===== config.mk =====
export PLATFORM = ihp-sg13g2
export DESIGN_NAME = posit_argmax_classifier_flat
export DESIGN_NICKNAME = d
export VERILOG_FILES = /design/src/rtl/posit_argmax_classifier_if.sv /design/src/rtl/posit_argmax_classifier.sv /design/src/flat_wrapper.sv
export SDC_FILE = /design/constraint.sdc
export NUM_CORES = 1
export LEC_CHECK = 0
export BUFFER_PORTS_ARGS = -buffer_cell sg13g2_buf_2
export CAP_MARGIN = 20
export CORE_ASPECT_RATIO = 1.25
export CORE_MARGIN = 20
export CORE_UTILIZATION = 51
export CTS_CLUSTER_DIAMETER = 50
export DETAILED_ROUTE_END_ITERATION = 8
export PLACE_DENSITY = 0.77
export SLEW_MARGIN = 0
export SYNTH_ARGS = -nofsm -noshare
export SYNTH_HDL_FRONTEND = slang
export SYNTH_SLANG_ARGS = --single-unit

===== constraint.sdc =====
create_clock -name clk -period 1.73 [get_ports clk]
set_input_delay 0 -clock clk [delete_from_list [all_inputs] [get_ports clk]]
set_output_delay 0 -clock clk [all_outputs]
set_load 0.03 [all_outputs]

===== src/rtl/posit_argmax_classifier_if.sv =====
`default_nettype none
// ============================================================================
// Module   : posit_argmax_classifier_if
// Purpose  : Handshake bundle between the last posit layer, the argmax
//            classifier and the DMA write-back stream.
// Signals  : rts_i/rtr_o/eow_i/posit_i - upstream word stream
//            rts_o/rtr_i/eow_o/class_o/max_posit_o - downstream result stream
// Modports : slave  - classifier side
//            master - environment side (upstream layer + downstream DMA)
// Revision : 1.0 - initial release
// ============================================================================
interface posit_argmax_classifier_if #(
  parameter int NB_CLASSES  = 20,
  parameter int POSIT_WIDTH = 16
);
  localparam int CLASS_W = $clog2(NB_CLASSES);

  logic                   rtr_o;
  logic                   rts_i;
  logic                   eow_i;
  logic [POSIT_WIDTH-1:0] posit_i;
  logic                   rtr_i;
  logic                   rts_o;
  logic                   eow_o;
  logic [CLASS_W-1:0]     class_o;
  logic [POSIT_WIDTH-1:0] max_posit_o;

  modport slave (
    output rtr_o,
    input  rts_i,
    input  eow_i,
    input  posit_i,
    input  rtr_i,
    output rts_o,
    output eow_o,
    output class_o,
    output max_posit_o
  );

  modport master (
    input  rtr_o,
    output rts_i,
    output eow_i,
    output posit_i,
    output rtr_i,
    input  rts_o,
    input  eow_o,
    input  class_o,
    input  max_posit_o
  );
endinterface
`default_nettype wire


===== src/rtl/posit_argmax_classifier.sv =====
`default_nettype none
// ============================================================================
// Module   : posit_argmax_classifier
// Purpose  : Per-frame argmax over a stream of posits. Each frame holds
//            NB_CLASSES posits (or fewer when the DMA tail ends it with
//            eow_i); one result {class index, max posit, eow} is emitted
//            per frame.
// Ports    : clk, rst (synchronous, active-high)
//            bus (slave modport of posit_argmax_classifier_if):
//              rts_i/rtr_o/eow_i/posit_i     upstream words
//              rts_o/rtr_i/eow_o/class_o/max_posit_o  downstream result
// Options  : ARGMAX_SKID_EN - one-entry result skid buffer so a new frame
//            can be accumulated while a result waits downstream.
// Revision : 1.0 - initial release
// ============================================================================
module posit_argmax_classifier #(
  parameter int NB_CLASSES  = 20,
  parameter int POSIT_WIDTH = 16
) (
  input  logic                       clk,
  input  logic                       rst,
  posit_argmax_classifier_if.slave   bus
);
  localparam int                 CLASS_W  = $clog2(NB_CLASSES);
  localparam logic [CLASS_W-1:0] LAST_IDX = CLASS_W'(NB_CLASSES - 1);

  typedef enum logic [0:0] {
    ACCUM  = 1'b0,
    OUTPUT = 1'b1
  } state_t;

  state_t                 state;
  logic [CLASS_W-1:0]     wc;
  logic [POSIT_WIDTH-1:0] run_max;
  logic [CLASS_W-1:0]     run_idx;
  logic                   eow_acc;

  logic                   rtr_q;
  logic                   rts_q;
  logic                   eow_q;
  logic [CLASS_W-1:0]     class_q;
  logic [POSIT_WIDTH-1:0] max_q;

`ifdef ARGMAX_SKID_EN
  logic                   skid_full;
  logic [CLASS_W-1:0]     skid_class;
  logic [POSIT_WIDTH-1:0] skid_max;
  logic                   skid_eow;
`endif

  logic                   accept;
  logic                   first_word;
  logic                   take_word;
  logic                   frame_end;
  logic [POSIT_WIDTH-1:0] next_max;
  logic [CLASS_W-1:0]     next_idx;
  logic                   next_eow;

  // Two's-complement order equals posit order, and NaR (0x80..0) is the most
  // negative code, so a strict signed compare never lets NaR beat a real value
  // and keeps the lower index on ties.
  always_comb begin
    accept     = bus.rts_i & rtr_q;
    first_word = (wc == '0);
    take_word  = first_word | ($signed(bus.posit_i) > $signed(run_max));
    next_max   = take_word ? bus.posit_i : run_max;
    next_idx   = take_word ? wc : run_idx;
    // Flag restarts with each frame, then accumulates any eow seen in it.
    next_eow   = (~first_word & eow_acc) | bus.eow_i;
    frame_end  = accept & ((wc == LAST_IDX) | bus.eow_i);
  end

  always_ff @(posedge clk) begin
    if (rst) begin
      state   <= ACCUM;
      wc      <= '0;
      run_max <= '0;
      run_idx <= '0;
      eow_acc <= 1'b0;
      rtr_q   <= 1'b1;
      rts_q   <= 1'b0;
      eow_q   <= 1'b0;
      class_q <= '0;
      max_q   <= '0;
`ifdef ARGMAX_SKID_EN
      skid_full  <= 1'b0;
      skid_class <= '0;
      skid_max   <= '0;
      skid_eow   <= 1'b0;
`endif
    end else begin
      if (accept) begin
        wc      <= frame_end ? '0 : wc + 1'b1;
        run_max <= next_max;
        run_idx <= next_idx;
        eow_acc <= next_eow;
      end

`ifdef ARGMAX_SKID_EN
      case (state)
        ACCUM: begin
          if (frame_end) begin
            class_q <= next_idx;
            max_q   <= next_max;
            eow_q   <= next_eow;
            rts_q   <= 1'b1;
            state   <= OUTPUT;
          end
        end
        OUTPUT: begin
          // rtr_q is low while the skid is full, so a frame can only end
          // here when the skid is empty.
          if (bus.rtr_i) begin
            if (skid_full) begin
              class_q   <= skid_class;
              max_q     <= skid_max;
              eow_q     <= skid_eow;
              skid_full <= 1'b0;
              rtr_q     <= 1'b1;
            end else if (frame_end) begin
              class_q <= next_idx;
              max_q   <= next_max;
              eow_q   <= next_eow;
            end else begin
              rts_q <= 1'b0;
              state <= ACCUM;
            end
          end else if (frame_end) begin
            skid_class <= next_idx;
            skid_max   <= next_max;
            skid_eow   <= next_eow;
            skid_full  <= 1'b1;
            rtr_q      <= 1'b0;
          end
        end
        default: state <= ACCUM;
      endcase
`else
      case (state)
        ACCUM: begin
          if (frame_end) begin
            class_q <= next_idx;
            max_q   <= next_max;
            eow_q   <= next_eow;
            rts_q   <= 1'b1;
            rtr_q   <= 1'b0;
            state   <= OUTPUT;
          end
        end
        OUTPUT: begin
          if (bus.rtr_i) begin
            rts_q <= 1'b0;
            rtr_q <= 1'b1;
            state <= ACCUM;
          end
        end
        default: state <= ACCUM;
      endcase
`endif
    end
  end

  assign bus.rtr_o       = rtr_q;
  assign bus.rts_o       = rts_q;
  assign bus.eow_o       = eow_q;
  assign bus.class_o     = class_q;
  assign bus.max_posit_o = max_q;

endmodule
`default_nettype wire


===== src/flat_wrapper.sv =====
// flat-port wrapper written by rule: the top's interface ports become plain ports
module posit_argmax_classifier_flat 
#(
  parameter int NB_CLASSES  = 20,
  parameter int POSIT_WIDTH = 16
)
  (clk, rst, bus_rtr_o, bus_rts_i, bus_eow_i, bus_posit_i, bus_rtr_i, bus_rts_o, bus_eow_o, bus_class_o, bus_max_posit_o);
  posit_argmax_classifier_if #(.NB_CLASSES(NB_CLASSES), .POSIT_WIDTH(POSIT_WIDTH)) bus_i ();
  input  logic clk;
  input  logic rst;
  output wire logic [$bits(bus_i.rtr_o)-1:0] bus_rtr_o;
  input wire logic [$bits(bus_i.rts_i)-1:0] bus_rts_i;
  input wire logic [$bits(bus_i.eow_i)-1:0] bus_eow_i;
  input wire logic [$bits(bus_i.posit_i)-1:0] bus_posit_i;
  input wire logic [$bits(bus_i.rtr_i)-1:0] bus_rtr_i;
  output wire logic [$bits(bus_i.rts_o)-1:0] bus_rts_o;
  output wire logic [$bits(bus_i.eow_o)-1:0] bus_eow_o;
  output wire logic [$bits(bus_i.class_o)-1:0] bus_class_o;
  output wire logic [$bits(bus_i.max_posit_o)-1:0] bus_max_posit_o;
  assign bus_rtr_o = bus_i.rtr_o;
  assign bus_i.rts_i = bus_rts_i;
  assign bus_i.eow_i = bus_eow_i;
  assign bus_i.posit_i = bus_posit_i;
  assign bus_i.rtr_i = bus_rtr_i;
  assign bus_rts_o = bus_i.rts_o;
  assign bus_eow_o = bus_i.eow_o;
  assign bus_class_o = bus_i.class_o;
  assign bus_max_posit_o = bus_i.max_posit_o;
  posit_argmax_classifier #(.NB_CLASSES(NB_CLASSES), .POSIT_WIDTH(POSIT_WIDTH)) u_core (.clk(clk), .rst(rst), .bus(bus_i));
endmodule

### Word-level counts from Yosys, hierarchy flattened

Index checks and enable logic that the tools add are counted.

| word-level totals | value |
|---|---|
| output and inout bits | 24 |
| word-level logic and storage cells | 38 |
| input bits | 21 |
| bits in registers | 52 |

| cells by class | value |
|---|---|
| reduce and logical (&&, ||, !) cells | 3 |
| $add $sub $neg | 1 |
| multiplexer cells | 12 |
| equality and inequality tests | 3 |
| bitwise gates (word level) | 8 |
| $lt $le $gt $ge | 1 |

Operators with widths:

| operator | count |
|---|---|
| greater-than comparator 16 bit | 1 |
| two-way mux 16 bit | 1 |
| two-way mux 5 bit | 2 |
| two-way mux 1 bit | 6 |
| one-hot mux 1 bit (2 select lines) | 3 |
| adder 5 x 1 -> 5 bit, second input constant | 1 |
| == test 5 bit, second input constant | 1 |
| zero test 5 bit | 1 |
| AND reduction 2 bit | 2 |
| AND 1 bit | 3 |
| OR 1 bit | 3 |
| != test 2 x 1 -> 1 bit, second input constant | 1 |
| != test 2 bit, second input constant | 1 |
| NOT 1 bit | 2 |

### Longest topological paths before layout

Gate-level depths: netlist of run 1.

| logic depth | value |
|---|---|
| word-level depth | 5 |
| mapped depth | 10 |

### Worst setup path after synthesis of run 1

Ideal clock, no wire load.

| path | value |
|---|---|
| path type | register -> register |
| start | register u_core.run_max[14] |
| end | register u_core.run_max[1] |
| period minus slack after synthesis | 1.604 ns |
| arrival time | 1.487 ns |
| setup slack | 0.126 ns |
| library setup time | 0.117 ns |
| buffers on the path | 1 |
| cell stages (with the launch flop) | 10 |
| path through | dfrbpq_1 xnor2_1 nand4_1 or4_1 a221oi_1 o21ai_1 a21o_2 buf_8 mux2_1 and2_1 |

| on the way | value |
|---|---|
| word-level cells in the longest chain between the ends | 3 |

Ends and longest elaborated chain:

| element | line | RTL |
|---|---|---|
| start, declared | posit_argmax_classifier.sv:34 | `logic [POSIT_WIDTH-1:0] run_max;` |
| start signal, assigned | posit_argmax_classifier.sv:94 | `run_max <= next_max;` |
| greater-than comparator 16 bit | posit_argmax_classifier.sv:65 | `take_word = first_word \| ($signed(bus.posit_i) > $signed(run_max));` |
| OR 1 bit | posit_argmax_classifier.sv:65 |  |
| two-way mux 16 bit | posit_argmax_classifier.sv:66 | `next_max = take_word ? bus.posit_i : run_max;` |

Every way passes these cells.
A chain may end at the register's enable or synchronous reset.

### Worst setup path after layout of run 1

| path | value |
|---|---|
| start | register u_core.run_max[13] |
| end | register u_core.max_q[1] (netlist: u_core.bus.max_posit_o[1]) |

| on the way | value |
|---|---|
| word-level cells in the longest chain between the ends | 3 |

Ends and longest elaborated chain:

| element | line | RTL |
|---|---|---|
| greater-than comparator 16 bit | posit_argmax_classifier.sv:65 |  |
| OR 1 bit | posit_argmax_classifier.sv:65 |  |
| two-way mux 16 bit | posit_argmax_classifier.sv:66 |  |
| end signal, assigned | posit_argmax_classifier.sv:143 | `max_q <= next_max;` |
| end, declared | posit_argmax_classifier.sv:42 | `logic [POSIT_WIDTH-1:0] max_q;` |

Every way passes these cells.

==> reports/metrics.yaml, run 1 <==
drt:
  ant_nets: 0
  routedWlPerCell_um: 22.3
  routed_wl_mm: 9.53
  drt_pre_antenna_iters: 4
  drtIter0Drc: 162
  drc: 0
  viasPerCell: 5.69
  num_vias: 2437
critical_path:
  cpPeakStageDelay_ns: 0.21
  critPathMostFrequentCell: "nor3_1"
  path_delay_family: "simple AND/OR/NAND/NOR gates"
  worstPathMaxFanout: 8
  worstPathRequired_ns: 1.83
  r2r_start: "u_core.run_max[13]"
  cp_data_arrival_time_ns: 1.77
  path_depth: 11
  worstSetupStartpoint: "u_core.run_max[13]"
  crit_path_end_kind: "register"
  critPathKind: "register to register"
  path_cells: "nand2b_2, nand4_1, buf_1, nor4_2, a22oi_1, o21ai_1, buf_2, and2_2, buf_4, nor3_1, nor3_1"
  critPathLaunchType: "register"
  worst-r2r-cell-count: 11
  cpMaxStageDelayCell: "dfrbpq_1"
  crit_buf_inv: 3
final_layout:
  fin_util_pct: 65.6
  area_growth_pct: 21.4
  layoutNonFillerInstCount: 428
  diodes: 0
  final_nets: 447
  final_layout_size_suffix_gt1_share_pct: 16.1
sta:
  max_freq_ghz: 0.599
  drv_fanout: 0
  setup_violations: 0
  finalHoldWorstSlack_ns: 0.0299
  slew_headroom_pct: 91.4
  worst_pin_slew_ns: 0.217
  fin_crit_ns: 1.67
  finClkSkew_ns: 0.00703
  period_share_pct: 96.6
  maxSlewViolCount: 0
  tns_ns: 0
  hold_viol_final: 0
floorplanning:
  die_x_um: 129
  initial_core_util_pct: 54.1
  design.die.area_um2: 19600
  tap_cells: 0
  num_rows: 28
  ios: 45
  fp.dieH_um: 152
  core_region_area_um2: 9400
yosys:
  ys_ff_latch: 52
  syn_area_um2: 5080
  ys_warn_count: 1
  ys.flop_type: "dfrbpq_1"
  yosysMostFrequentCell: "dfrbpq_1"
  synthTopCellsByArea: "dfrbpq_1 50%, nor3_1 8.2%, mux2_1 6.4%, o21ai_1 5.4%, and2_1 4.1%"
  synth_cells: 305
  yosys-top-cells-count: "52 x dfrbpq_1, 46 x nor3_1, 30 x o21ai_1"
  synth_top_area_share_pct: 50.1
  ys_seq_area_share_pct: 50.1
  synth.largest_area_cell: "dfrbpq_1"
  ys_types: 33
  syn_area_per_cell_um2: 16.7
clock_network:
  cts_made_buffers: 9
  numClockSinks: 52
  path_clk_slew_ns: 0.05
  cts_tree: "built"
  clk_path_buf_depth: 2
  cts_root_buf: "buf_4"
  clk_latency_ns: 0.23
  htreeDepth: 3
pwr:
  leakage_nw: 230
  p_clk_share_pct: 17.7
  internal-power_mw: 2.08
  power_density_nw_per_um2: 420
  swShare_pct: 19.6
  combPwrFrac_pct: 14.8
  power_frac_seq_pct: 67.4
  finalPower_mw: 2.59
  p_switching_mw: 0.508
  ir_worst_vdd_uv: 6290
global_routing:
  grt_pass1_vias: 2374
  grt-ovfl-total: 0
  antenna_found_initial: 0
  grtUsageTotal_pct: 6.59
  grt_pass1_wl_mm: 14.6
  grt_max_degree: 9
hold_path:
  min-delay-start: "bus_posit_i[3]"
  hold_path.class: "input port to register"
  holdPathStages: 3
placed_design:
  routabilityCongestion: 0.495
  numPortBuffers: 44
  placed_cells: 407
  dp_hpwl_mm: 7.37
run:
  cap_violations: 0
run_status:
  status: "completed"
routing by layer:
| metal | GRT usage [%] | wire (µm) |
|---|---|---|
| Metal2 | 17.1 | 5360 |
| Metal4 | 0 | 319 |
| Metal3 | 9.87 | 3860 |
| Metal5 | 0 | 0 |
placed cells by master (no fill, tap or decap):
cell / instances
nor4_1: 1
nand2b_1: 23
nand3_1: 2
xor2_1: 4
nand2_1: 8
mux2_1: 18
nor4_2: 1
nor2b_1: 5
buf_1: 19
tiehi: 52
nor2_1: 14
nand2_2: 1
inv_1: 13
nand4_1: 10
and2_1: 22
or4_1: 1
dfrbpq_1: 52
nand2b_2: 1
buf_4: 15
nor3_1: 46
o21ai_1: 30
and3_1: 1
and2_2: 1
a22oi_1: 9
a21o_2: 1
or2_1: 1
dlygate4sd3_1: 4
nand3b_1: 1
a21o_1: 1
mux2_2: 1
buf_2: 47
xnor2_1: 6
a21oi_1: 15
nor2_2: 1
a221oi_1: 1
tightest hold or removal path, cell delays in order:
cell and delay (ns):
buf_2 0.07, nor3_1 0.10, nor3_1 0.06
power groups by stage:
stage	sequential [mW]	combinational (mW)	clock (mW)
after global routing	1.75	0.420	0.515
after CTS	1.74	0.370	0.475
after floorplan	1.80	0.226	0
after detailed placement	1.77	0.361	0
after global placement	1.77	0.355	0
final	1.75	0.384	0.459
worst paths after layout:
kind                                    end  slack (ns)
setup / recovery  u_core.bus.max_posit_o[1]        0.06
hold / removal    u_core.bus.max_posit_o[3]        0.03
setup reg to reg  u_core.bus.max_posit_o[1]        0.06
hold reg to reg              u_core.eow_acc        0.31
repair_timing:
action / in CTS / in global routing
endpoints found under the setup margin: 0 / 34
gates resized for setup: 0 / 8
hold buffers: 4 / 0
hold endpoints to repair: 5 / 0
setup buffers: 0 / 4
area by class of cell:
type / count / area, µm²
Fill cell: 495 / 3230
Sequential cell: 52 / 2550
Multi-Input combinational cell: 226 / 2330
Timing Repair Buffer: 76 / 717
Tie cell: 52 / 377
Clock buffer: 9 / 131
Inverter: 9 / 49.0
Clock inverter: 4 / 21.8
flip-flops by register name (all words and copies together) (netlist names):
register / cells
u_core.run_idx: 5
u_core.wc: 5
u_core.run_max: 16
u_core.bus.max_posit_o: 16
u_core.bus.class_o: 5
u_core.bus.rtr_o: 1
u_core.eow_acc: 1
u_core.bus.eow_o: 1
u_core.state: 1
u_core.bus.rts_o: 1
stage by stage:
| stage | area (µm²) | worst slack (ns) |
|---|---|---|
| after global placement | 5890 | 0.0735 |
| after detailed placement | 5890 | 0.0292 |
| after CTS | 6110 | 0.00852 |
| final | 6170 | 0.0594 |
| after global routing | 6170 | -0.0527 |
| after floorplan | 5450 | 0.126 |
cells by family after synthesis:
| family | after synthesis | synth area share [%] |
|---|---|---|
| other cells | 1 | 0.143 |
| flops | 52 | 50.1 |
| compound gates | 57 | 10.8 |
| xor+xnor | 10 | 2.86 |
| mux | 19 | 6.82 |
| simple gates | 140 | 25.1 |
| buf+inv | 26 | 4.21 |
No activity file was read; power rests on OpenSTA's default activity.
==> inputs of run 2 (changes only) <==
--- a/config.mk
+++ b/config.mk
@@ -5,14 +5,15 @@
 export SDC_FILE = /design/constraint.sdc
 export NUM_CORES = 1
 export LEC_CHECK = 0
+export ABC_AREA = 1
 export BUFFER_PORTS_ARGS = -buffer_cell sg13g2_buf_2
 export CAP_MARGIN = 20
 export CORE_ASPECT_RATIO = 1.25
 export CORE_MARGIN = 20
-export CORE_UTILIZATION = 51
+export CORE_UTILIZATION = 38
 export CTS_CLUSTER_DIAMETER = 50
 export DETAILED_ROUTE_END_ITERATION = 8
-export PLACE_DENSITY = 0.77
+export RECOVER_POWER = 50
 export SLEW_MARGIN = 0
 export SYNTH_ARGS = -nofsm -noshare
 export SYNTH_HDL_FRONTEND = slang
==> run 2 against run 1 <==
  * Non-clock buffer count up 2
  * Sequential power barely moved
  * Power up 2.5%
  * Clock power rose by 4%
  * Clock-buffer cell count unchanged
  * Critical path type unchanged
  * Critical endpoint is now u_core.run_max[12]
  * Largest cell class unchanged
  * Largest power group unchanged
==> reports/metrics.yaml, run 2 <==
global_routing:
  antenna_found_initial: 0  # unchanged
  grt-ovfl-total: 0  # unchanged
  grtUsageTotal_pct: 5.82  # -0.77 points
  grt_pass1_wl_mm: 16.3  # +11%
  grt_max_degree: 9  # unchanged
  grt_pass1_vias: 2714  # +14%
critical_path:
  path_cells: "xor2_1, nor3_1, nand2_1, nor2_1, nand3_1, inv_1, nand2_1, nand2_2, nand2_2, nand2_2, buf_2, nand2_2, nand2_2, a21oi_1"
  regToRegSetupSlack_ns: 0.21  # +0.15 ns
  cpPeakStageDelay_ns: 0.22  # about the same
  crit_path_end_kind: "register"
  critPathLaunchType: "register"
  worstPathRequired_ns: 1.86  # +0.03 ns
  cp_data_arrival_time_ns: 1.65  # -0.12 ns
  critPathKind: "register to register"
  cpMaxStageDelayCell: "dfrbpq_1"
  worstPathMaxFanout: 8  # unchanged
  critPathMostFrequentCell: "nand2_2"
drt:
  ant_nets: 0  # unchanged
  drtIter0Drc: 98  # -40%
  routedWlPerCell_um: 20.3  # -9.1%
  drc: 0  # unchanged
  num_vias: 2598  # +6.6%
  viasPerCell: 5.32  # -6.5%
  routed_wl_mm: 9.89  # +3.7%
  drt_pre_antenna_iters: 4  # unchanged
sta:
  hold_viol_final: 0  # unchanged
  rsz0062_at_grt: "false"
  drv_fanout: 0  # unchanged
  worst_pin_slew_ns: 0.182  # -0.0349 ns
  fin_ws_ns: 0.207  # +0.148 ns
  period_share_pct: 88.0  # -8.5 points
  maxSlewViolCount: 0  # unchanged
  finClkSkew_ns: 0.00722  # +0.000192 ns
  fin_crit_ns: 1.52  # -0.148 ns
  tns_ns: 0  # unchanged
  slew_headroom_pct: 92.8  # +1.4 points
  max_freq_ghz: 0.657  # +9.7%
  setup_violations: 0  # unchanged
pwr:
  power_frac_seq_pct: 66.8  # -0.6 points
  p_clk_share_pct: 18.0  # +0.3 points
  swShare_pct: 22.2  # +2.5 points
  p_switching_mw: 0.588  # +16%
  power_density_nw_per_um2: 431  # +2.7%
  combPwrFrac_pct: 15.2  # +0.4 points
  ir_worst_vdd_uv: 5070  # -19%
  leakage_nw: 440  # +92%
  finalPower_mw: 2.65  # +2.5%
  internal-power_mw: 2.07  # -0.73%
clock_network:
  clk_path_buf_depth: 2  # unchanged
  numClockSinks: 52  # unchanged
  cts_tree: "built"
  clk_latency_ns: 0.25  # +0.02 ns
  cts_made_buffers: 9  # unchanged
  cts_root_buf: "buf_4"
  htreeDepth: 3  # unchanged
  path_clk_slew_ns: 0.05  # about the same
final_layout:
  layoutNonFillerInstCount: 488  # +14%
  register_area_um2: 2550  # unchanged
  fin_util_pct: 47.6  # -18 points
  fillers: 813  # +64%
  final_layout_size_suffix_gt1_share_pct: 12.1  # -4.0 points
  final_nets: 507  # +13%
  multi_input_area_um2: 2190  # -5.7%
  mostFrequentLayoutCell: "buf_1"
  diodes: 0  # unchanged
  area_growth_pct: 19.4
  final_cell_mix: "53 x buf_1, 52 x dfrbpq_1, 52 x tiehi, 48 x o21ai_1, 47 x inv_1"
yosys:
  syn_area_per_cell_um2: 14.2  # -15%
  synthTopCellsByArea: "dfrbpq_1 49%, o21ai_1 8.4%, a21oi_1 7.9%, nand2_1 6.3%, nand2_2 4.9%"
  ys_ff_latch: 52  # unchanged
  syn_area_um2: 5160  # +1.5%
  synth.largest_area_cell: "dfrbpq_1"
  ys_types: 26  # -21%
  synth_cells: 364  # +19%
  ys.flop_type: "dfrbpq_1"
  yosys-top-cells-count: "52 x dfrbpq_1, 48 x o21ai_1, 45 x a21oi_1, 45 x nand2_1, 43 x inv_1"
  ys_seq_area_share_pct: 49.4  # -0.74 points
  ys_warn_count: 1  # unchanged
  yosysMostFrequentCell: "dfrbpq_1"
  synth_top_area_share_pct: 49.4  # -0.74 points
placed_design:
  place_ws_ns: 0.165  # +0.135 ns
  dp_hpwl_mm: 7.85  # +6.6%
  routabilityCongestion: 0.497  # +0.36%
  placed_cells: 471  # +16%
  numPortBuffers: 44  # unchanged
floorplanning:
  num_rows: 33  # +18%
  tap_cells: 0  # unchanged
  core_region_area_um2: 12900  # +38%
  die_x_um: 144  # +12%
  design.die.area_um2: 24600  # +25%
  fp.dieH_um: 170  # +12%
  initial_core_util_pct: 39.9  # -14 points
  ios: 45  # unchanged
run_status:
  status: "completed"
hold_path:
  hold_path.class: "input port to register"
run:
  cap_violations: 0  # unchanged
-- run 2: changes by cell type after synthesis, sizes merged, moves of 5 or more --
cell | before | now
mux2 | 19 | 0
nand2b | 24 | 3
a21oi | 15 | 45
nor3 | 46 | 10
and2 | 23 | 1
nand3 | 2 | 27
nor2 | 15 | 32
xnor2 | 6 | 1
nand2 | 9 | 68
o21ai | 30 | 48
inv | 9 | 46
nand4 | 10 | 2
-- run 2: final timing paths --
path                                          from                 end  depth (start not counted)
worst min-delay path               bus_posit_i[10]  u_core.run_max[10]                          5
worst max register to register  u_core.run_max[11]  u_core.run_max[12]                         14
worst max-delay path            u_core.run_max[11]  u_core.run_max[12]                         14
worst min register to register    u_core.bus.rts_o    u_core.bus.rts_o                          2
-- run 2: critical path, delay by kind of cell, from the launching register on --
family / cells / cell delay (ns)
simple gates: 10 / 0.78
buf+inv: 2 / 0.23
flops: 1 / 0.22
xor+xnor: 1 / 0.12
compound gates: 1 / 0.07
-- run 2: through the flow --
stage	hold WS (ns)	cell area (µm²)
6_report	0.0262	6160
5_1_grt	0.0225	6160
4_1_cts	0.0145	6200
3_5_place_dp	0.217	6000
3_3_place_gp	0.209	6000
2_1_floorplan	0.128	5530
-- run 2: cells by family after synthesis --
kind of cell,Yosys count,share of synthesized area (%)
compound gates,100,17.9
flops,52,49.4
other cells,1,0.141
simple gates,145,24.1
buf+inv,64,7.88
xor+xnor,2,0.563
-- run 2: routing by layer --
layer	track usage [%]	vias to the layer above	wire [µm]
Metal1	-	1435	-
Metal2	15.2	1132	5520
Metal3	8.97	31	4210
Metal4	0	0	155
Metal5	0	-	0
-- run 2: cell type report --
class	count	area share [%]
flip-flops and latches	52	41.4
multi-input cells	247	35.6
repair buffers	78	10.3
tie cells	52	6.13
inverters	46	4.15
clock buffers	9	2.12
clock inverters	4	0.353
-- run 2: power by group through the flow --
stage               registers, mW  clock network [mW]  logic [mW]
detailed placement           1.80                   0       0.407
floorplan                    1.82                   0       0.250
global route                 1.78               0.538       0.458
finish                       1.77               0.478       0.403
global placement             1.79                   0       0.402
CTS                          1.77               0.495       0.414
-- run 2: repair_timing --
| item | in CTS | in global routing |
|---|---|---|
| endpoints found under the setup margin | 0 | 5 |
| gates resized for setup | 0 | 1 |
| hold buffers | 3 | 0 |
| setup buffers | 0 | 1 |
| hold endpoints to repair | 4 | 0 |
